This design was run with modified .lib files in place of the original ASAP7 PDK's. Gate delays, capacitances and power were changed (see the excerpt below), so these are not the results of the original ASAP7. The PDK's .lef, .gds and wire RC files are unchanged.

[config.mk]
export PLATFORM = asap7
export DESIGN_NAME = bcd_countdown_timer
export DESIGN_NICKNAME = d
export VERILOG_FILES = /design/src/rtl/counter_pkg.sv /design/src/rtl/bcd_digit_dec.sv /design/src/rtl/bcd_countdown_timer.sv
export SDC_FILE = /design/constraint.sdc
export NUM_CORES = 1
export LEC_CHECK = 0
export ABC_AREA = 1
export ABC_CLOCK_PERIOD_IN_PS = 1170
export CORE_MARGIN = 1.5
export CORE_UTILIZATION = 45
export CORNER = WC
export DETAILED_ROUTE_END_ITERATION = 7
export DONT_BUFFER_PORTS = 1
export PLACE_DENSITY = 0.6
export SKIP_CTS_REPAIR_TIMING = 1
export SLEW_MARGIN = 20
export SYNTH_ARGS = -nofsm -noshare
export SYNTH_HDL_FRONTEND = slang
export SYNTH_SLANG_ARGS = --single-unit
export TNS_END_PERCENT = 30
export WC_NLDM_LIB_FILES = /design/modified/asap7sc7p5t_AO_RVT_SS_nldm_211120.lib /design/modified/asap7sc7p5t_INVBUF_RVT_SS_nldm_220122.lib /design/modified/asap7sc7p5t_OA_RVT_SS_nldm_211120.lib /design/modified/asap7sc7p5t_SIMPLE_RVT_SS_nldm_211120.lib /design/modified/asap7sc7p5t_SEQ_RVT_SS_nldm_220123.lib
[constraint.sdc]
# times in ps, capacitances in fF
create_clock -name clk -period 1170 [get_ports clk]
set_input_delay 175.5 -clock clk [delete_from_list [all_inputs] [get_ports clk]]
set_output_delay 175.5 -clock clk [all_outputs]
set_load 2 [all_outputs]
[src/rtl/counter_pkg.sv]
// Shared types and constants for the BCD counter library.
package counter_pkg;

  localparam int BCD_W = 4;
  localparam logic [BCD_W-1:0] BCD_MAX = 4'd9;

  typedef enum logic [1:0] {
    IDLE    = 2'd0,
    ARMED   = 2'd1,
    RUN     = 2'd2,
    EXPIRED = 2'd3
  } state_t;

  // Saturate a nibble to the largest legal BCD digit.
  function automatic logic [BCD_W-1:0] bcd_clamp(input logic [BCD_W-1:0] d);
    return (d > BCD_MAX) ? BCD_MAX : d;
  endfunction

endpackage

[src/rtl/bcd_digit_dec.sv]
// One BCD digit of a decrementer chain: subtracts the borrow-in and
// produces a borrow-out when the digit wraps from 0 to 9.
module bcd_digit_dec
  import counter_pkg::*;
(
  input  logic [BCD_W-1:0] d,
  input  logic             bin,
  output logic [BCD_W-1:0] q,
  output logic             bout
);

  // A zero digit wraps to 9 and passes the borrow on; anything else absorbs it.
  always_comb begin
    q    = d;
    bout = 1'b0;
    if (bin) begin
      if (d == '0) begin
        q    = BCD_MAX;
        bout = 1'b1;
      end else begin
        q = d - 4'd1;
      end
    end
  end

endmodule

[src/rtl/bcd_countdown_timer.sv]
// Multi-digit BCD countdown timer with prescaler, pause, load clamp and
// a one-cycle done pulse when the count reaches zero by decrementing.
module bcd_countdown_timer
  import counter_pkg::*;
#(
  parameter int DIGITS   = 2,
  parameter int TICK_DIV = 10
) (
  input  logic                  clk,
  input  logic                  rst,
  input  logic                  en,
  input  logic                  load,
  input  logic [4*DIGITS-1:0]   load_val,
  output logic [4*DIGITS-1:0]   cnt,
  output logic                  zero,
  output logic                  done,
  output logic                  busy
);

  localparam int CW = BCD_W * DIGITS;
  localparam int PW = (TICK_DIV > 1) ? $clog2(TICK_DIV) : 1;
  localparam logic [PW-1:0] PRE_LAST = PW'(TICK_DIV - 1);

  state_t          state_q, state_d;
  logic [CW-1:0]   cnt_q, cnt_d;
  logic [PW-1:0]   pre_q, pre_d;
  logic            done_q, done_d;

  logic [CW-1:0]   dec_val;
  logic [CW-1:0]   clamp_val;
  logic [DIGITS:0] borrow;

  // The ripple borrow reaching past the top digit means the count is zero,
  // which doubles as the guard against underflow.
  assign borrow[0] = 1'b1;

  for (genvar i = 0; i < DIGITS; i++) begin : g_digit
    bcd_digit_dec u_dec (
      .d    (cnt_q[i*BCD_W +: BCD_W]),
      .bin  (borrow[i]),
      .q    (dec_val[i*BCD_W +: BCD_W]),
      .bout (borrow[i+1])
    );
  end

  // Saturate every incoming digit so the count is always valid BCD.
  always_comb begin
    clamp_val = '0;
    for (int i = 0; i < DIGITS; i++) begin
      clamp_val[i*BCD_W +: BCD_W] = bcd_clamp(load_val[i*BCD_W +: BCD_W]);
    end
  end

  // Next-state logic: load overrides everything, otherwise only ARMED/RUN
  // react to en, ticking the prescaler and decrementing on its wrap.
  always_comb begin
    state_d = state_q;
    cnt_d   = cnt_q;
    pre_d   = pre_q;
    done_d  = 1'b0;
    if (load) begin
      cnt_d   = clamp_val;
      pre_d   = '0;
      state_d = (clamp_val != '0) ? ARMED : IDLE;
    end else begin
      case (state_q)
        ARMED, RUN: begin
          if (en) begin
            state_d = RUN;
            if (pre_q != PRE_LAST) begin
              pre_d = pre_q + PW'(1);
            end else begin
              pre_d = '0;
              if (!borrow[DIGITS]) begin
                cnt_d = dec_val;
                if (dec_val == '0) begin
                  done_d  = 1'b1;
                  state_d = EXPIRED;
                end
              end
            end
          end else begin
            state_d = ARMED;
          end
        end
        default: ;
      endcase
    end
  end

  // All state, count, prescaler and the done pulse live in one register bank.
  always_ff @(posedge clk or posedge rst) begin
    if (rst) begin
      state_q <= IDLE;
      cnt_q   <= '0;
      pre_q   <= '0;
      done_q  <= 1'b0;
    end else begin
      state_q <= state_d;
      cnt_q   <= cnt_d;
      pre_q   <= pre_d;
      done_q  <= done_d;
    end
  end

  assign cnt  = cnt_q;
  assign done = done_q;
  assign zero = (cnt_q == '0);
  assign busy = (state_q == ARMED) || (state_q == RUN);

endmodule

[asap7_excerpts/config.mk]
# From asap7/config.mk (excerpt)
# A value set with ?= is a default, which the design's own settings replace.
export DONT_USE_CELLS          = *x1p*_ASAP7* *xp*_ASAP7*
export DONT_USE_CELLS          += SDF* ICG*
export PLACE_DENSITY ?= 0.60
export MIN_ROUTING_LAYER       ?= M2
export MIN_CLK_ROUTING_LAYER   ?= M4
export MAX_ROUTING_LAYER       ?= M7
[asap7_excerpts/tech.lef]
# From asap7/lef/asap7_tech_1x_201209.lef (excerpt)
LAYER M1
  TYPE ROUTING ;
  DIRECTION VERTICAL ;
  PITCH 0.036 ;
  WIDTH 0.018 ;
END M1
LAYER M2
  TYPE ROUTING ;
  DIRECTION HORIZONTAL ;
  WIDTH 0.018 ;
  PITCH 0.045 0.036 ;
END M2
LAYER M3
  TYPE ROUTING ;
  DIRECTION VERTICAL ;
  PITCH 0.036 ;
  WIDTH 0.018 ;
END M3
LAYER M4
  TYPE ROUTING ;
  DIRECTION HORIZONTAL ;
  PITCH 0.048 ;
  WIDTH 0.024 ;
END M4
LAYER M5
  TYPE ROUTING ;
  DIRECTION VERTICAL ;
  PITCH 0.048 ;
  WIDTH 0.024 ;
END M5
LAYER M6
  TYPE ROUTING ;
  DIRECTION HORIZONTAL ;
  PITCH 0.064 ;
  WIDTH 0.032 ;
END M6
LAYER M7
  TYPE ROUTING ;
  DIRECTION VERTICAL ;
  PITCH 0.064 ;
  WIDTH 0.032 ;
  TYPE ROUTING ;
  DIRECTION VERTICAL ;
END M7
# From asap7/lef/asap7sc7p5t_28_R_1x_220121a.lef (excerpt)
SITE asap7sc7p5t
  CLASS CORE ;
  SIZE 0.054 BY 0.270 ;
END asap7sc7p5t
[asap7_excerpts/setRC.tcl]
# From asap7/setRC.tcl (excerpt)
# kohm/um and fF/um, for estimates until the routed wires are extracted.
set_layer_rc -layer M2 -resistance 4.62311E-02 -capacitance 1.84542E-01
set_layer_rc -layer M3 -resistance 3.63251E-02 -capacitance 1.53955E-01
set_layer_rc -layer M4 -resistance 2.03083E-02 -capacitance 1.89434E-01
set_layer_rc -layer M5 -resistance 1.93005E-02 -capacitance 1.71593E-01
set_layer_rc -layer M6 -resistance 1.18619E-02 -capacitance 1.76146E-01
set_layer_rc -layer M7 -resistance 1.25311E-02 -capacitance 1.47030E-01
set_wire_rc -signal -resistance 3.23151E-02 -capacitance 1.73323E-01
set_wire_rc -clock -resistance 5.13971E-02 -capacitance 1.44549E-01
[asap7_excerpts/modified/cells.lib]
/* modified .lib: these are not the original PDK's values */
/* An excerpt, not the whole library; the values are the modified ones that the flow read. Cells:
   for some kinds of gate, the type with the most total area after synthesis of run 1. Some cells of
   the worst setup path after synthesis of run 1 are included. Delay tables are given for some arcs
   of that path, cut to the rows and columns near its slews and loads. Of an arc's conditions, only
   those that set its delay on the path are kept. The other tables are samples, cut to their first
   index points. Units and nominal conditions, the same in each file, are given once. Other cells,
   attributes and tables are omitted. */
/* /design/modified/asap7sc7p5t_AO_RVT_SS_nldm_211120.lib (modified) */
library (asap7sc7p5t_AO_RVT_SS_nldm_211120) {
  delay_model : table_lookup;
  capacitive_load_unit (1,ff);
  leakage_power_unit : "1pW";
  time_unit : "1ps";
  voltage_unit : "1V";
  nom_voltage : 0.63;
  lu_table_template (delay_template_7x7_x1) {
    variable_1 : input_net_transition;
    variable_2 : total_output_net_capacitance;
  }
  power_lut_template (power_template_7x7_x1) {
    variable_1 : input_transition_time;
    variable_2 : total_output_net_capacitance;
  }
  cell (AO21x1_ASAP7_75t_R) {
    area : 0.08748;
    leakage_power () {
      value : 1372.19;
    }
    pin (Y) {
      direction : output;
      function : "(A1 * A2) + (B)";
      internal_power () {
        related_pin : "B";
        when : "(!A1 * !A2)";
        rise_power (power_template_7x7_x1) {
          index_1 ("5, 10");
          index_2 ("0.72, 1.44");
          values ( \
            "0.0908241, 0.0938036", \
            "0.0881933, 0.091288" \
          );
        }
      }
    }
    pin (A1) {
      direction : input;
      capacitance : 0.452765;
    }
    pin (A2) {
      direction : input;
      capacitance : 0.464862;
    }
    pin (B) {
      direction : input;
      capacitance : 0.465644;
    }
  }
  cell (AOI21x1_ASAP7_75t_R) {
    area : 0.11664;
    pin (Y) {
      direction : output;
      function : "(!A1 * !B) + (!A2 * !B)";
      timing () {
        related_pin : "A2";
        timing_sense : negative_unate;
        timing_type : combinational;
        cell_rise (delay_template_7x7_x1) {
          index_1 ("40, 80");
          index_2 ("0.36, 0.72");
          values ( \
            "35.1319, 40.2021", \
            "43.4405, 49.7772" \
          );
        }
      }
      timing () {
        related_pin : "B";
        timing_sense : negative_unate;
        timing_type : combinational;
        when : "(A1 * !A2)";
        cell_fall (delay_template_7x7_x1) {
          index_1 ("40, 80");
          index_2 ("2.88, 5.76, 11.52");
          values ( \
            "53.0878, 72.4252, 109.206", \
            "72.9791, 97.9169, 136.335" \
          );
        }
      }
    }
    pin (A1) {
      direction : input;
      capacitance : 0.905916;
    }
    pin (A2) {
      direction : input;
      capacitance : 0.77911;
    }
    pin (B) {
      direction : input;
      capacitance : 0.938388;
    }
  }
}
/* /design/modified/asap7sc7p5t_INVBUF_RVT_SS_nldm_220122.lib (modified) */
library (asap7sc7p5t_INVBUF_RVT_SS_nldm_211120) {
  lu_table_template (delay_template_7x7_x1) {
    variable_1 : input_net_transition;
    variable_2 : total_output_net_capacitance;
  }
  cell (BUFx6f_ASAP7_75t_R) {
    area : 0.1458;
    leakage_power () {
      value : 2772.28;
    }
    pin (Y) {
      direction : output;
      function : "A";
      timing () {
        related_pin : "A";
        timing_sense : positive_unate;
        timing_type : combinational;
        cell_rise (delay_template_7x7_x1) {
          index_1 ("5, 10");
          index_2 ("2.88, 5.76");
          values ( \
            "38.3976, 45.4808", \
            "41.9542, 49.158" \
          );
        }
      }
    }
    pin (A) {
      direction : input;
      capacitance : 1.27593;
    }
  }
  cell (INVx1_ASAP7_75t_R) {
    area : 0.04374;
    leakage_power () {
      value : 360.651;
    }
    pin (Y) {
      direction : output;
      function : "!A";
    }
    pin (A) {
      direction : input;
      capacitance : 0.64243;
    }
  }
  cell (INVx3_ASAP7_75t_R) {
    area : 0.0729;
    pin (Y) {
      direction : output;
      function : "!A";
      timing () {
        related_pin : "A";
        timing_sense : negative_unate;
        timing_type : combinational;
        cell_fall (delay_template_7x7_x1) {
          index_1 ("80, 160");
          index_2 ("2.88, 5.76");
          values ( \
            "43.6434, 59.7827", \
            "59.1468, 81.7525" \
          );
        }
      }
    }
    pin (A) {
      direction : input;
      capacitance : 1.82281;
    }
  }
}
/* /design/modified/asap7sc7p5t_OA_RVT_SS_nldm_211120.lib (modified) */
library (asap7sc7p5t_OA_RVT_SS_nldm_211120) {
  lu_table_template (delay_template_7x7_x1) {
    variable_1 : input_net_transition;
    variable_2 : total_output_net_capacitance;
  }
  power_lut_template (power_template_7x7_x1) {
    variable_1 : input_transition_time;
    variable_2 : total_output_net_capacitance;
  }
  cell (OAI21x1_ASAP7_75t_R) {
    area : 0.11664;
    leakage_power () {
      value : 992.789;
    }
    pin (Y) {
      direction : output;
      function : "(!A1 * !A2) + (!B)";
      timing () {
        related_pin : "A1";
        timing_sense : negative_unate;
        timing_type : combinational;
        cell_rise (delay_template_7x7_x1) {
          index_1 ("5, 10, 20");
          index_2 ("0.72, 1.44");
          values ( \
            "23.4238, 30.6719", \
            "25.6105, 32.8242", \
            "30.3, 37.5319" \
          );
        }
      }
      internal_power () {
        related_pin : "B";
        when : "(!A1 * A2)";
        rise_power (power_template_7x7_x1) {
          index_1 ("5, 10");
          index_2 ("0.72, 1.44");
          values ( \
            "0.372248, 0.376905", \
            "0.365631, 0.370278" \
          );
        }
      }
    }
    pin (A1) {
      direction : input;
      capacitance : 1.27502;
    }
    pin (A2) {
      direction : input;
      capacitance : 1.08422;
    }
    pin (B) {
      direction : input;
      capacitance : 1.44777;
    }
  }
}
/* /design/modified/asap7sc7p5t_SIMPLE_RVT_SS_nldm_211120.lib (modified) */
library (asap7sc7p5t_SIMPLE_RVT_SS_nldm_211120) {
  lu_table_template (delay_template_7x7_x1) {
    variable_1 : input_net_transition;
    variable_2 : total_output_net_capacitance;
  }
  cell (AND2x2_ASAP7_75t_R) {
    area : 0.08748;
    leakage_power () {
      value : 1671.26;
    }
    pin (Y) {
      direction : output;
      function : "(A * B)";
      timing () {
        related_pin : "A";
        timing_sense : positive_unate;
        timing_type : combinational;
        cell_rise (delay_template_7x7_x1) {
          index_1 ("5, 10, 20");
          index_2 ("1.44, 2.88");
          values ( \
            "50.9969, 61.2223", \
            "53.5667, 63.7871", \
            "58.2878, 68.4763" \
          );
        }
      }
    }
    pin (A) {
      direction : input;
      capacitance : 0.451971;
    }
    pin (B) {
      direction : input;
      capacitance : 0.495292;
    }
  }
  cell (NAND2x2_ASAP7_75t_R) {
    area : 0.1458;
    leakage_power () {
      value : 999.497;
    }
    pin (Y) {
      direction : output;
      function : "(!A) + (!B)";
      timing () {
        related_pin : "B";
        timing_sense : negative_unate;
        timing_type : combinational;
        cell_rise (delay_template_7x7_x1) {
          index_1 ("40, 80, 160, 320");
          index_2 ("1.44, 2.88, 5.76, 11.52, 23.04");
          values ( \
            "40.4877, 51.4648, 68.7036, 101.042, 165.369", \
            "53.9919, 68.733, 91.9526, 127.151, 191.188", \
            "72.3121, 92.8309, 124.768, 173.021, 244.747", \
            "98.8905, 125.529, 169.058, 234.964, 334.202" \
          );
        }
      }
    }
    pin (A) {
      direction : input;
      capacitance : 2.40023;
    }
    pin (B) {
      direction : input;
      capacitance : 2.56067;
    }
  }
  cell (NOR2x1_ASAP7_75t_R) {
    area : 0.08748;
    leakage_power () {
      value : 1095.55;
    }
    pin (Y) {
      direction : output;
      function : "(!A * !B)";
    }
    pin (A) {
      direction : input;
      capacitance : 0.883793;
    }
    pin (B) {
      direction : input;
      capacitance : 0.898315;
    }
  }
  cell (NOR2x2_ASAP7_75t_R) {
    area : 0.1458;
    pin (Y) {
      direction : output;
      function : "(!A * !B)";
      timing () {
        related_pin : "A";
        timing_sense : negative_unate;
        timing_type : combinational;
        cell_fall (delay_template_7x7_x1) {
          index_1 ("20, 40, 80");
          index_2 ("2.88, 5.76");
          values ( \
            "38.8983, 52.1112", \
            "52.2015, 66.3512", \
            "71.578, 90.7666" \
          );
        }
      }
    }
    pin (A) {
      direction : input;
      capacitance : 1.70152;
    }
    pin (B) {
      direction : input;
      capacitance : 1.81159;
    }
  }
  cell (OR3x1_ASAP7_75t_R) {
    area : 0.08748;
    leakage_power () {
      value : 829.201;
    }
    pin (Y) {
      direction : output;
      function : "(A) + (B) + (C)";
      timing () {
        related_pin : "A";
        timing_sense : positive_unate;
        timing_type : combinational;
        cell_rise (delay_template_7x7_x1) {
          index_1 ("5, 10, 20");
          index_2 ("0.72, 1.44");
          values ( \
            "31.5713, 39.5694", \
            "34.4334, 42.4709", \
            "40.1413, 48.1361" \
          );
        }
      }
    }
    pin (A) {
      direction : input;
      capacitance : 0.499753;
    }
    pin (B) {
      direction : input;
      capacitance : 0.464922;
    }
    pin (C) {
      direction : input;
      capacitance : 0.465396;
    }
  }
  cell (TIEHIx1_ASAP7_75t_R) {
    area : 0.04374;
    leakage_power () {
      value : 0.947957;
    }
    pin (H) {
      direction : output;
      function : "1";
    }
  }
  cell (XOR2x2_ASAP7_75t_R) {
    area : 0.16038;
    leakage_power () {
      value : 2205.33;
    }
    pin (Y) {
      direction : output;
      function : "(A * !B) + (!A * B)";
      timing () {
        related_pin : "A";
        timing_sense : positive_unate;
        timing_type : combinational;
        when : "!B";
        cell_rise (delay_template_7x7_x1) {
          index_1 ("5, 10, 20");
          index_2 ("1.44, 2.88, 5.76");
          values ( \
            "56.694, 67.1731, 85.2283", \
            "59.1939, 69.6505, 87.693", \
            "63.5003, 73.9566, 91.97" \
          );
        }
      }
    }
    pin (A) {
      direction : input;
      capacitance : 1.01671;
    }
    pin (B) {
      direction : input;
      capacitance : 1.08139;
    }
  }
}
/* /design/modified/asap7sc7p5t_SEQ_RVT_SS_nldm_220123.lib (modified) */
library (asap7sc7p5t_SEQ_RVT_SS_nldm_220123) {
  lu_table_template (delay_template_7x7) {
    variable_1 : input_net_transition;
    variable_2 : total_output_net_capacitance;
  }
  power_lut_template (passive_power_template_7x1) {
    variable_1 : input_transition_time;
  }
  cell (DFFASRHQNx1_ASAP7_75t_R) {
    area : 0.37908;
    leakage_power () {
      value : 2002.19;
    }
    pin (QN) {
      direction : output;
      function : "IQN";
      timing () {
        related_pin : "CLK";
        timing_sense : non_unate;
        timing_type : rising_edge;
        cell_rise (delay_template_7x7) {
          index_1 ("5, 10");
          index_2 ("1.44, 2.88");
          values ( \
            "130.325, 151.358", \
            "133.222, 154.248" \
          );
        }
      }
    }
    pin (CLK) {
      direction : input;
      capacitance : 0.399263;
      internal_power () {
        when : "(!D * !RESETN * !SETN * !QN)";
        rise_power (passive_power_template_7x1) {
          index_1 ("5, 10, 20");
          values ( \
            "0.377837, 0.375039, 0.370607" \
          );
        }
      }
    }
    pin (D) {
      direction : input;
      capacitance : 0.485586;
    }
    pin (RESETN) {
      direction : input;
      capacitance : 0.647703;
    }
    pin (SETN) {
      direction : input;
      capacitance : 0.944297;
    }
    ff (IQN,IQNN) {
      clear : "!SETN";
      clocked_on : "CLK";
      next_state : "!D";
      preset : "!RESETN";
    }
  }
}
The following results are with the modified .lib, not the original.
Yosys cells after proc, flatten, opt, wreduce, memory -nomap -nowiden
Index checks and enable logic that the tools add are counted.
Operators by class
  add/subtract/negate cells: 3
  magnitude comparators: 2
  equal/unequal tests: 5
  muxes and demuxes: 30
  reductions and logical operators: 11
Operator list (count)
  $mux W8: 5
  $mux W4: 9
  $logic_not A8 Y1: 2
  $mux W1: 13
  $gt A4 B4 Y1 const B: 2
  $logic_not A4 Y1: 2
  $reduce_bool A8 Y1: 1
  $sub A4 B1 Y4 const B: 2
  $mux W2: 3
  $add A4 B1 Y4 const B: 1
  $ne A2 B2 Y1 const B: 2
  $ne A4 B4 Y1 const B: 1
  $reduce_and A4 Y1: 1
  $reduce_bool A2 Y1: 2
  $eq A2 B1 Y1 const B: 1
  $eq A2 B2 Y1 const B: 1
  $reduce_and A2 Y1: 1
  $reduce_or A2 Y1: 1
  $logic_or A1 B1 Y1: 1
Storage, ports and cells
  flip-flop bits (word level): 15
  input port bits: 12
  output and inout bits: 11
  logic and storage cells: 55

Depth between registers and ports, before layout
Gate-level depths: netlist of run 1.
  word-level depth: 10
  gate-level depth with buffers: 8
  mapped depth without buffers: 8

Modules after synthesis
Synthesis of run 1 repeated with hierarchy kept, for this count alone.
Unflattened totals
  cell total of the unflattened synthesis: 162
  area total of the unflattened synthesis: 20.033 µm²
By module, submodules not included
  bcd_countdown_timer: instances 1, cells an instance 126, area each 16.242 µm², sequential area each 5.686 µm²
  bcd_digit_dec: instances 2, cells an instance 18, area each 1.895 µm², sequential area each 0.000 µm²

Worst setup path before layout of run 1
Ideal clock, no wire load.
  kind: register -> register
  start: reg pre_q[0]
  end: reg cnt_q[6], in the netlist cnt[6]
  arrival time: 768.3 ps
  setup slack: 330.6 ps
  stages on the path, launching flop included: 9
  cell sequence: DFFASRHQNx1 -> INVx3 -> NAND2x2 -> NOR2x2 -> NOR2x2 -> AOI21x1 -> NAND2x2 -> NOR2x2 -> AOI21x1
On the way
  longest elaborated chain between the ends: 3
Ends and longest elaborated chain
  start, declared: line bcd_countdown_timer.sv:26  | logic [PW-1:0] pre_q, pre_d;
  start signal, assigned: line bcd_countdown_timer.sv:101  | pre_q <= pre_d;
  $ne A4 B4 Y1: line bcd_countdown_timer.sv:70  | if (pre_q != PRE_LAST) begin
  $ne A2 B2 Y1 (no line)
  $reduce_and A4 Y1 (no line)
  end signal, assigned: line bcd_countdown_timer.sv:100  | cnt_q <= cnt_d;
  end, declared: line bcd_countdown_timer.sv:25  | logic [CW-1:0] cnt_q, cnt_d;
Every way passes these cells.
A chain may end at the register's enable or synchronous reset.

Worst setup path in the final report of run 1
  start: reg cnt_q[1], in the netlist cnt[1]
  end: reg cnt_q[1], in the netlist cnt[1]
On the way
  longest elaborated chain between the ends: 7
Ends and longest elaborated chain
  $sub A4 B1 Y4 / $logic_not A4 Y1 (equally long branches): line bcd_digit_dec.sv:21, bcd_digit_dec.sv:17
  $mux W4: line bcd_digit_dec.sv:17  | if (d == '0) begin
  $mux W8: line bcd_countdown_timer.sv:74  | if (!borrow[DIGITS]) begin
  $mux W8: line bcd_countdown_timer.sv:70
  $mux W8: line bcd_countdown_timer.sv:68  | if (en) begin
  $mux W8: line bcd_countdown_timer.sv:66  | case (state_q)
  $mux W8: line bcd_countdown_timer.sv:61  | if (load) begin
Several ways; a longest one is shown, not always the timed one. The select of a mux whose other input is x is not followed.

Use of the excerpt's cells after synthesis of run 1
Instances and area
  DFFASRHQNx1: count 15, area 5.686 µm²
  AO21x1: count 15, area 1.312 µm²
  OAI21x1: count 11, area 1.283 µm²
  AOI21x1: count 9, area 1.050 µm²
  NAND2x2: count 7, area 1.021 µm²
  INVx1: count 18, area 0.787 µm²
  NOR2x1: count 8, area 0.700 µm²
  XOR2x2: count 4, area 0.642 µm²
  NOR2x2: count 4, area 0.583 µm²
  AND2x2: count 6, area 0.525 µm²
  OR3x1: count 5, area 0.437 µm²
  BUFx6f: count 1, area 0.146 µm²
  INVx3: count 1, area 0.073 µm²
  TIEHIx1: count 1, area 0.044 µm²
  types not in the excerpt (13): count 30, area 3.149 µm²
  total: count 135, area 17.438 µm²

Worst setup path after synthesis of run 1, arc by arc
Ideal clock, no wire load.
Start of the path
  kind: register -> register
  clock arrival at the launching flip-flop: 0.0 ps
Arcs
  DFFASRHQNx1: arc CLK -> QN, edges rise -> rise, input slew 0.0 ps, load 2.32 fF, cell delay 140.3 ps
  INVx3: arc A -> Y, edges rise -> fall, input slew 84.6 ps, load 4.84 fF, cell delay 55.7 ps
  NAND2x2: arc B -> Y, edges fall -> rise, input slew 59.6 ps, load 1.65 fF, cell delay 49.0 ps
  NOR2x2: arc A -> Y, edges rise -> fall, input slew 76.9 ps, load 3.05 fF, cell delay 71.2 ps
  NOR2x2: arc B -> Y, edges fall -> rise, input slew 70.8 ps, load 1.45 fF, cell delay 45.5 ps
  AOI21x1: arc B -> Y, edges rise -> fall, input slew 60.3 ps, load 8.51 fF, cell delay 103.3 ps
  NAND2x2: arc B -> Y, edges fall -> rise, input slew 181.3 ps, load 12.02 fF, cell delay 184.6 ps
  NOR2x2: arc B -> Y, edges rise -> fall, input slew 223.2 ps, load 0.78 fF, cell delay 73.0 ps
  AOI21x1: arc A2 -> Y, edges fall -> rise, input slew 79.8 ps, load 0.49 fF, cell delay 45.6 ps
At the end point
  arrival time: 768.3 ps
  data required time: 1098.9 ps
  setup slack: 330.6 ps

The following results are with the modified .lib, not the original.
==> results.json, run 1 <==
{
  "ys_warn_count": 1,
  "die_x_um": 9.22,
  "synth_top_area_share_pct": 32.6,
  "dieHeight_um": 9.22,
  "hp-class": "input pin to flop",
  "ys_types": 27,
  "io_buffers": 0,
  "worstPathMaxFanout": 8,
  "path_class": "flop to flop",
  "overflow": 0,
  "p_leak_nw": 105,
  "total_power_mw": 0.0744,
  "drive_gt1_share_pct": 23.9,
  "path_cells": "NAND2x2 > NOR2x2 > NAND3x1 > BUFx3 > BUFx2 > NAND2x2 > OAI21x1",
  "first_pass_iters": 2,
  "grt_max_degree": 16,
  "max_stage_delay_ps": 234,
  "routabilityCongestion": 0.499,
  "clk_latency_ps": 131,
  "drt-initial-drc-count": 26,
  "htree_levels": 1,
  "fin_worst_skew_ps": 13.2,
  "synth_top_cell_by_area": "DFFASRHQNx1",
  "maxCapViolations": 0,
  "critPathLaunchType": "flop",
  "ys_ff_latch": 15,
  "clockRootBuffer": "BUFx2",
  "worstPathRequired_ps": 1260,
  "dpl_cell_area_sq_um": 19.4,
  "final.setup.tns_ps": 0,
  "drtAntennaViolNets": 0,
  "coreArea_sq_um": 36.9,
  "rows": 22,
  "max_freq_mhz": 1030,
  "cts_buffer_depth": 2,
  "cts_tree": "done",
  "grt_use_total_pct": 5.23,
  "stdcell_area_sq_um": 19.7,
  "hpwl_um": 286,
  "rsz0062_at_grt": "no",
  "dieArea_sq_um": 85.1,
  "regArea_sq_um": 5.69,
  "vias_per_cell": 6.17,
  "m2_length_um": 139,
  "status": "complete, no violations",
  "clk_pin_slew_ps": 84,
  "critPathCaptureType": "flop",
  "finalCritPeriodShare_pct": 82.9,
  "m3_length_um": 156,
  "drc_errors": 0,
  "setup_viol": 0,
  "num_io_pins": 23,
  "multi_input_area_sq_um": 10.5,
  "wl_um": 350,
  "grt_pass1_vias": 1135,
  "cp.arrival_ps": 1060,
  "n_antenna_cell": 0,
  "routedWlPerCell_um": 1.76,
  "ir_drop_mv": 0.903,
  "syn_avg_cell_area_sq_um": 0.129,
  "m4_length_um": 44,
  "vias": 1227,
  "clock-sinks": 15,
  "cpMostUsedCell": "NAND2x2",
  "nets": 168,
  "area_growth_pct": 13.0,
  "crit_slowest_cell": "DFFASRHQNx1",
  "slew_headroom_pct": 33.9,
  "worst_pin_slew_ps": 212,
  "seq_area_frac_synth_pct": 32.6,
  "grt_pass1_wl_um": 575,
  "finalCriticalPeriod_ps": 970,
  "slew_violations": 0,
  "syn_inst": 135,
  "n_fill_cell": 214,
  "finalHoldViolCount": 0,
  "power_density_nw_per_um2": 3770,
  "cts_buffers": 3,
  "yosys-top-cells-area": "DFFASRHQNx1 33%, AO21x1 7.5%, OAI21x1 7.4%",
  "synth.cell_area_sq_um": 17.4,
  "start_util_pct": 47.3
}
area by class of cell:
| class | instances | area share, % |
|---|---|---|
| tie | 15 | 3.33 |
| tap | 44 | 6.51 |
| multi-input combinational | 95 | 53.0 |
| clock buffer | 4 | 1.48 |
| timing repair buffer | 4 | 1.55 |
| inverter | 22 | 5.25 |
| sequential | 15 | 28.8 |
layer usage:
metal / GRT usage (%) / vias to the layer above / share of wire [%]
M5: 1.37 / 0 / 2.9
M3: 9.34 / 73 / 45
M6: 0 / 0 / 0
M7: 0 / - / 0
M2: 12.1 / 675 / 40
M1: - / 469 / -
M4: 2.79 / 10 / 13
critical path, delay by kind of cell (launching register included):
kind	cells	cell delay, ps
AO/OA/AOI/OAI	1	68
flip-flops	1	234
buffers and inverters	2	204
AND/OR/NAND/NOR	4	420
per-stage QoR:
step	cells	utilization, %	hold WS [ps]	setup slack, ps
after floorplan	149	-	191	331
after global placement	193	52.2	197	285
after detailed placement	195	52.6	200	214
after CTS	199	53.4	32.9	202
after global routing	199	53.4	29.8	161
final	199	53.4	35.6	200
cell usage after synthesis:
cell type    count
AND2x2           6
AND3x1           5
AO21x1          15
AO32x1           1
AOI211x1         1
AOI21x1          9
AOI22x1          2
BUFx2            1
BUFx6f           1
DFFASRHQNx1     15
INVx1           18
INVx2            3
INVx3            1
NAND2x1          9
NAND2x2          7
NAND3x1          2
NOR2x1           8
NOR2x2           4
NOR3x1           1
OA211x2          1
OA21x2           2
OA22x2           1
OAI21x1         11
OAI22x1          1
OR3x1            5
TIEHIx1          1
XOR2x2           4
cells by family after synthesis:
logic type / count (synthesis) / synth area share [%]
xor gates and xnor gates: 4 / 3.68
AOI/OAI and AO/OA: 44 / 27.8
buffers and inverters: 24 / 7.19
other: 1 / 0.251
and+or+nand+nor: 47 / 28.5
DFF: 15 / 32.6
placed cells by master, fill, tap and decap left out, drive strengths merged:
cell type / n
AOI211: 1
AND3: 5
AOI22: 2
AOI21: 9
OA21: 2
OAI21: 11
TIEHI: 15
AND2: 6
AO32: 1
NAND3: 2
NAND2: 16
OA22: 1
INV: 22
OAI22: 1
OA211: 1
NOR2: 12
OR3: 5
BUF: 8
DFFASRHQN: 15
AO21: 15
XOR2: 4
NOR3: 1
final timing paths:
path,start,end,slack (ps),cells after the start
min in group asynchronous,rst,cnt[7],62,2
min reg2reg,state_q[0],state_q[0],194,2
max reg2reg,cnt[1],cnt[1],200,7
max in group asynchronous,rst,state_q[0],1041,2
max,cnt[1],cnt[1],200,7
min,load,cnt[7],36,2
registers in the layout, indices dropped and copies added, names as in the netlist:
name,cells
done,1
cnt,8
pre_q,4
state_q,2
where the power goes:
| group | leakage (nW) | switching (mW) | internal [mW] | total (mW) |
|---|---|---|---|---|
| logic | 87.1 | 0.0192 | 0.0175 | 0.0368 |
| registers | 16.6 | 0.00519 | 0.0255 | 0.0307 |
| clock network | 1.85 | 0.00386 | 0.00306 | 0.00692 |
| total | 105 | 0.0283 | 0.0460 | 0.0744 |
Power figures use the tool's default switching activity.
==> run 2: changes to the inputs <==
--- a/config.mk
+++ b/config.mk
@@ -5,8 +5,8 @@
 export SDC_FILE = /design/constraint.sdc
 export NUM_CORES = 1
 export LEC_CHECK = 0
-export ABC_AREA = 1
-export ABC_CLOCK_PERIOD_IN_PS = 1170
+export ABC_AREA = 0
+export ABC_CLOCK_PERIOD_IN_PS = 960
 export CORE_MARGIN = 1.5
 export CORE_UTILIZATION = 45
 export CORNER = WC
==> constraint.sdc (replaced) <==
# times in ps, capacitances in fF
create_clock -name clk -period 960 [get_ports clk]
set_input_delay 144 -clock clk [delete_from_list [all_inputs] [get_ports clk]]
set_output_delay 144 -clock clk [all_outputs]
set_load 2 [all_outputs]
The following results are with the modified .lib, not the original.
==> results.json, run 2 <==
{
  "htree_levels": 1,
  "synth_top_cell_by_area": "DFFASRHQNx1",
  "finalNonFillerCells": 174,
  "ys_warn_count": 1,
  "drtAntennaViolNets": 0,
  "dpl_cell_area_sq_um": 16.8,
  "drive_gt1_share_pct": 31.8,
  "largest_reg_flops": 8,
  "m3_length_um": 139,
  "start_util_pct": 47.3,
  "setup_viol": 0,
  "ys_types": 37,
  "holdPathEnd": "cnt[6]",
  "finalHoldViolCount": 0,
  "rsz0062_at_grt": "no",
  "vias_per_cell": 6.38,
  "drt-initial-drc-count": 32,
  "rows": 21,
  "ys_ff_latch": 15,
  "dieArea_sq_um": 79.6,
  "grt_pass1_vias": 1012,
  "m4_length_um": 38,
  "clk_latency_ps": 129,
  "synthTopCellsByCount": "19 x INVx1, 15 x DFFASRHQNx1, 8 x AND3x1, 7 x XNOR2x2",
  "ys.flop_type": "DFFASRHQNx1",
  "hpwl_um": 238,
  "grt_pass1_wl_um": 486,
  "area_growth_pct": 10.8,
  "layout.cells.most_common_list": "19 x INVx1, 15 x DFFASRHQNx1, 15 x TIEHIx1",
  "async_flop_share_pct": 100,
  "setup_ws_ps": 130,
  "dp_worst_setup_slack_ps": 146,
  "routedWlPerCell_um": 1.83,
  "slew_headroom_pct": 29.2,
  "clockRootBuffer": "BUFx2",
  "r2r-start": "pre_q[0]",
  "hp-class": "input pin to flop",
  "top_layer": "M5",
  "n_fill_cell": 194,
  "cts_buffer_depth": 2,
  "dieHeight_um": 8.92,
  "dp_cells": 165,
  "ir_drop_mv": 1.30,
  "die_x_um": 8.92,
  "cts_tree": "done",
  "nets": 145,
  "stdcell_area_sq_um": 17.5,
  "drc_errors": 0,
  "worstHoldStart": "load_val[6]",
  "coreArea_sq_um": 33.4,
  "slew_violations": 0,
  "critPathLaunchType": "flop",
  "synth_top_area_share_pct": 36.0,
  "path_class": "flop to flop",
  "first_pass_iters": 4,
  "yosys-top-cells-area": "DFFASRHQNx1 36%, XNOR2x2 7.1%, INVx1 5.3%",
  "finalCritPeriodShare_pct": 86.4,
  "wl_um": 318,
  "clock-sinks": 15,
  "routabilityCongestion": 0.502,
  "power_density_nw_per_um2": 2480,
  "m2_length_um": 120,
  "clk_pin_slew_ps": 75,
  "finalCriticalPeriod_ps": 830,
  "yosysMostFrequentCell": "INVx1",
  "n_antenna_cell": 0,
  "maxCapViolations": 0,
  "final.setup.tns_ps": 0,
  "worst_pin_slew_ps": 227,
  "synth.cell_area_sq_um": 15.8,
  "grt_use_total_pct": 4.91,
  "status": "complete, no violations",
  "seq_area_frac_synth_pct": 36.0,
  "fin_worst_skew_ps": 9.80,
  "grt_max_degree": 17,
  "cts_buffers": 3,
  "cp.arrival_ps": 924,
  "syn_avg_cell_area_sq_um": 0.136,
  "max_freq_mhz": 1210,
  "worstPathRequired_ps": 1054,
  "hold_depth": 1,
  "rr_endpoint": "cnt[5]",
  "overflow": 0,
  "reg2reg_depth": 6,
  "syn_inst": 116,
  "final_common_cell": "INVx1",
  "num_io_pins": 23,
  "vias": 1110,
  "worstPathMaxFanout": 9,
  "p_leak_nw": 95.5,
  "critPathCaptureType": "flop",
  "io_buffers": 0,
  "rrSetupSlack_ps": 130
}
run 2: cell types whose count changed in the layout (fill, tap and decap cells not counted), sizes merged, moves of 4 or more:
cell,change
AND3,+4
AND4,+6
AO21,-10
AOI21,-8
NAND2,-11
NOR2,-7
OAI21,-10
XNOR2,+7
run 2: critical path: stages (launching register included):
cell and delay (ps):
DFFASRHQNx1 198, INVx1 61, AND4x1 193, NAND3x1 92, AO32x1 139, OAI22x1 42, BUFx2 69
run 2: power breakdown:
part           switching (mW)  internal, mW  total (mW)
combinational         0.00507       0.00710      0.0122
clock                 0.00448       0.00372     0.00820
sequential            0.00193        0.0210      0.0229
total                  0.0115        0.0318      0.0434
run 2: how the worst max path moves through the flow:
stage                     startpoint      to  slack (ps)  depth (start not counted)
after floorplan             pre_q[0]  cnt[1]         199                          7
after global placement      pre_q[0]  cnt[2]         163                          5
after detailed placement    pre_q[0]  cnt[2]         146                          5
after CTS                   pre_q[0]  cnt[2]         132                          5
after global routing        pre_q[0]  cnt[5]         105                          6
final                       pre_q[0]  cnt[5]         130                          6
run 2: area by class of cell:
type | instances | area [sq um] | area share [%]
tap | 42 | 1.22 | 7.00
inverter | 19 | 0.831 | 4.75
sequential | 15 | 5.69 | 32.5
timing repair buffer | 6 | 0.452 | 2.58
multi-input combinational | 73 | 8.35 | 47.8
clock buffer | 4 | 0.292 | 1.67
tie | 15 | 0.656 | 3.75
run 2: kinds of logic after synthesis:
logic type      Yosys count  synth area share, %
fa+ha+maj                 1                0.831
simple gates             43                 28.6
other cells               1                0.277
buf+inv                  27                 10.8
flops                    15                 36.0
xor+xnor                  8                 8.13
compound gates           21                 15.3
run 2: layer usage:
metal	vias to the layer above	track usage [%]
M4	16	2.34
M3	66	8.71
M2	614	11.0
M6	0	0
M7	-	0
M5	0	2.19
M1	414	-
run 2: per-stage QoR:
step / hold WS, ps / utilization [%] / total power [mW]
after global placement: 132 / 50.4 / 0.0353
final: 23.8 / 52.4 / 0.0434
after CTS: -34.2 / 51.3 / 0.0432
after detailed placement: 132 / 50.4 / 0.0354
after global routing: 13.4 / 52.4 / 0.0449
after floorplan: 130 / - / 0.0355
==> run 3: changes to the inputs <==
--- a/config.mk
+++ b/config.mk
@@ -8,11 +8,11 @@
 export ABC_AREA = 0
 export ABC_CLOCK_PERIOD_IN_PS = 960
 export CORE_MARGIN = 1.5
-export CORE_UTILIZATION = 45
+export CORE_UTILIZATION = 56
 export CORNER = WC
 export DETAILED_ROUTE_END_ITERATION = 7
 export DONT_BUFFER_PORTS = 1
-export PLACE_DENSITY = 0.6
+export PLACE_DENSITY = 0.72
 export SKIP_CTS_REPAIR_TIMING = 1
 export SLEW_MARGIN = 20
 export SYNTH_ARGS = -nofsm -noshare
The following results are with the modified .lib, not the original.
==> results.json, run 3 (synthesized netlist as in run 2, its figures left out) <==
{
  "ir_drop_mv": 1.11,
  "dieHeight_um": 8.31,
  "dieArea_sq_um": 69.1,
  "m2_length_um": 103,
  "startpoint": "pre_q[0]",
  "power_density_nw_per_um2": 2470,
  "m4_length_um": 52,
  "grt_pass1_wl_um": 498,
  "cts_buffer_depth": 2,
  "final_common_cell": "INVx1",
  "worst_pin_slew_ps": 222,
  "finalCriticalPeriod_ps": 832,
  "hpwl_um": 242,
  "worstPathMaxFanout": 9,
  "fin_worst_skew_ps": 12.6,
  "clk_pin_slew_ps": 80,
  "vias_per_cell": 6.74,
  "stdcell_area_sq_um": 17.4,
  "dpl_cell_area_sq_um": 16.7,
  "start_util_pct": 58.2,
  "first_pass_iters": 4,
  "cts_tree": "done",
  "grt_use_total_pct": 5.72,
  "cp.arrival_ps": 924,
  "area_growth_pct": 10.4,
  "status": "complete, no violations",
  "p_leak_nw": 95.9,
  "clk_latency_ps": 130,
  "overflow": 0,
  "critPathCaptureType": "flop",
  "worstPathRequired_ps": 1052,
  "slew_violations": 0,
  "setup_viol": 0,
  "clockRootBuffer": "BUFx2",
  "cts_buffers": 3,
  "routedWlPerCell_um": 1.89,
  "n_antenna_cell": 0,
  "maxCapViolations": 0,
  "die_x_um": 8.31,
  "critPathLaunchType": "flop",
  "coreArea_sq_um": 27.1,
  "htree_levels": 1,
  "finalCritPeriodShare_pct": 86.7,
  "grt_pass1_vias": 1019,
  "finalHoldViolCount": 0,
  "clock-sinks": 15,
  "io_buffers": 0,
  "drt-initial-drc-count": 39,
  "drive_gt1_share_pct": 32.3,
  "r2r-start": "pre_q[0]",
  "num_io_pins": 23,
  "vias": 1152,
  "path_class": "flop to flop",
  "rows": 19,
  "comb_power_share_pct": 28.7,
  "grt_max_degree": 17,
  "switchingPower_mw": 0.0116,
  "nets": 146,
  "worstHoldStart": "load_val[6]",
  "power_frac_seq_pct": 53.4,
  "largest_reg_flops": 8,
  "m3_length_um": 153,
  "max_freq_mhz": 1200,
  "layout.cells.most_common_list": "19 x INVx1, 15 x DFFASRHQNx1, 15 x TIEHIx1",
  "rsz0062_at_grt": "no",
  "p_int_mw": 0.0313,
  "clkPwrFrac_pct": 17.9,
  "drtAntennaViolNets": 0,
  "slew_headroom_pct": 30.5,
  "final.setup.tns_ps": 0,
  "routabilityCongestion": 0.497,
  "hp-class": "input pin to flop",
  "drc_errors": 0,
  "p_sw_share_pct": 27.0,
  "wl_um": 323
}
[run 3: cell count changes in the layout (fill, tap and decap cells not counted)]
cell / change
INVx2: +1
[run 3: through the flow]
step | std cells | utilization [%] | total power [mW] | hold WS [ps] | setup WS, ps
6_report | 171 | 64.2 | 0.0430 | 23.9 | 128
3_5_place_dp | 161 | 61.5 | 0.0353 | 132 | 150
2_1_floorplan | 130 | - | 0.0355 | 130 | 199
5_1_grt | 171 | 64.2 | 0.0445 | 10.8 | 107
3_3_place_gp | 161 | 61.5 | 0.0352 | 132 | 165
4_1_cts | 165 | 62.6 | 0.0429 | -34.4 | 129
[run 3: path summary, 6_finish.rpt]
kind	end	slack (ps)	depth (start not counted)
min reg2reg	state_q[0]	214	2
max in group asynchronous	cnt[7]	863	2
max reg2reg	cnt[2]	128	5
min in group asynchronous	state_q[1]	31	2
max	cnt[2]	128	5
min	cnt[6]	24	1
[run 3: critical path: stages, from the launching register on]
cell and delay, ps:
DFFASRHQNx1 200, INVx1 60, AND4x1 191, AND3x2 165
AND5x1 122, OR3x2 55
[run 3: metal layers]
layer / share of wire, % / global-route usage [%] / vias up
M3: 47 / 11.5 / 97
M2: 32 / 11.5 / 625
M4: 16 / 3.24 / 14
M1: - / - / 416
M5: 4.0 / 1.77 / 0
M6: 0 / 0 / 0
M7: 0 / 0 / -
[run 3: power by group through the flow]
| stage | sequential, mW | clock, mW | combinational (mW) |
|---|---|---|---|
| 6_report | 0.0230 | 0.00771 | 0.0123 |
| 5_1_grt | 0.0231 | 0.00848 | 0.0129 |
| 4_1_cts | 0.0230 | 0.00808 | 0.0119 |
| 3_5_place_dp | 0.0235 | 0 | 0.0118 |
| 3_3_place_gp | 0.0235 | 0 | 0.0117 |
| 2_1_floorplan | 0.0229 | 0 | 0.0126 |
[run 3: layout make-up]
type	count	area, sq um
Tie cell	15	0.656
Inverter	19	0.831
Fill cell	164	9.71
Clock buffer	3	0.219
Timing Repair Buffer	7	0.525
Multi-Input combinational cell	73	8.35
Sequential cell	15	5.69
Clock inverter	1	0.0583
Tap cell	38	1.11
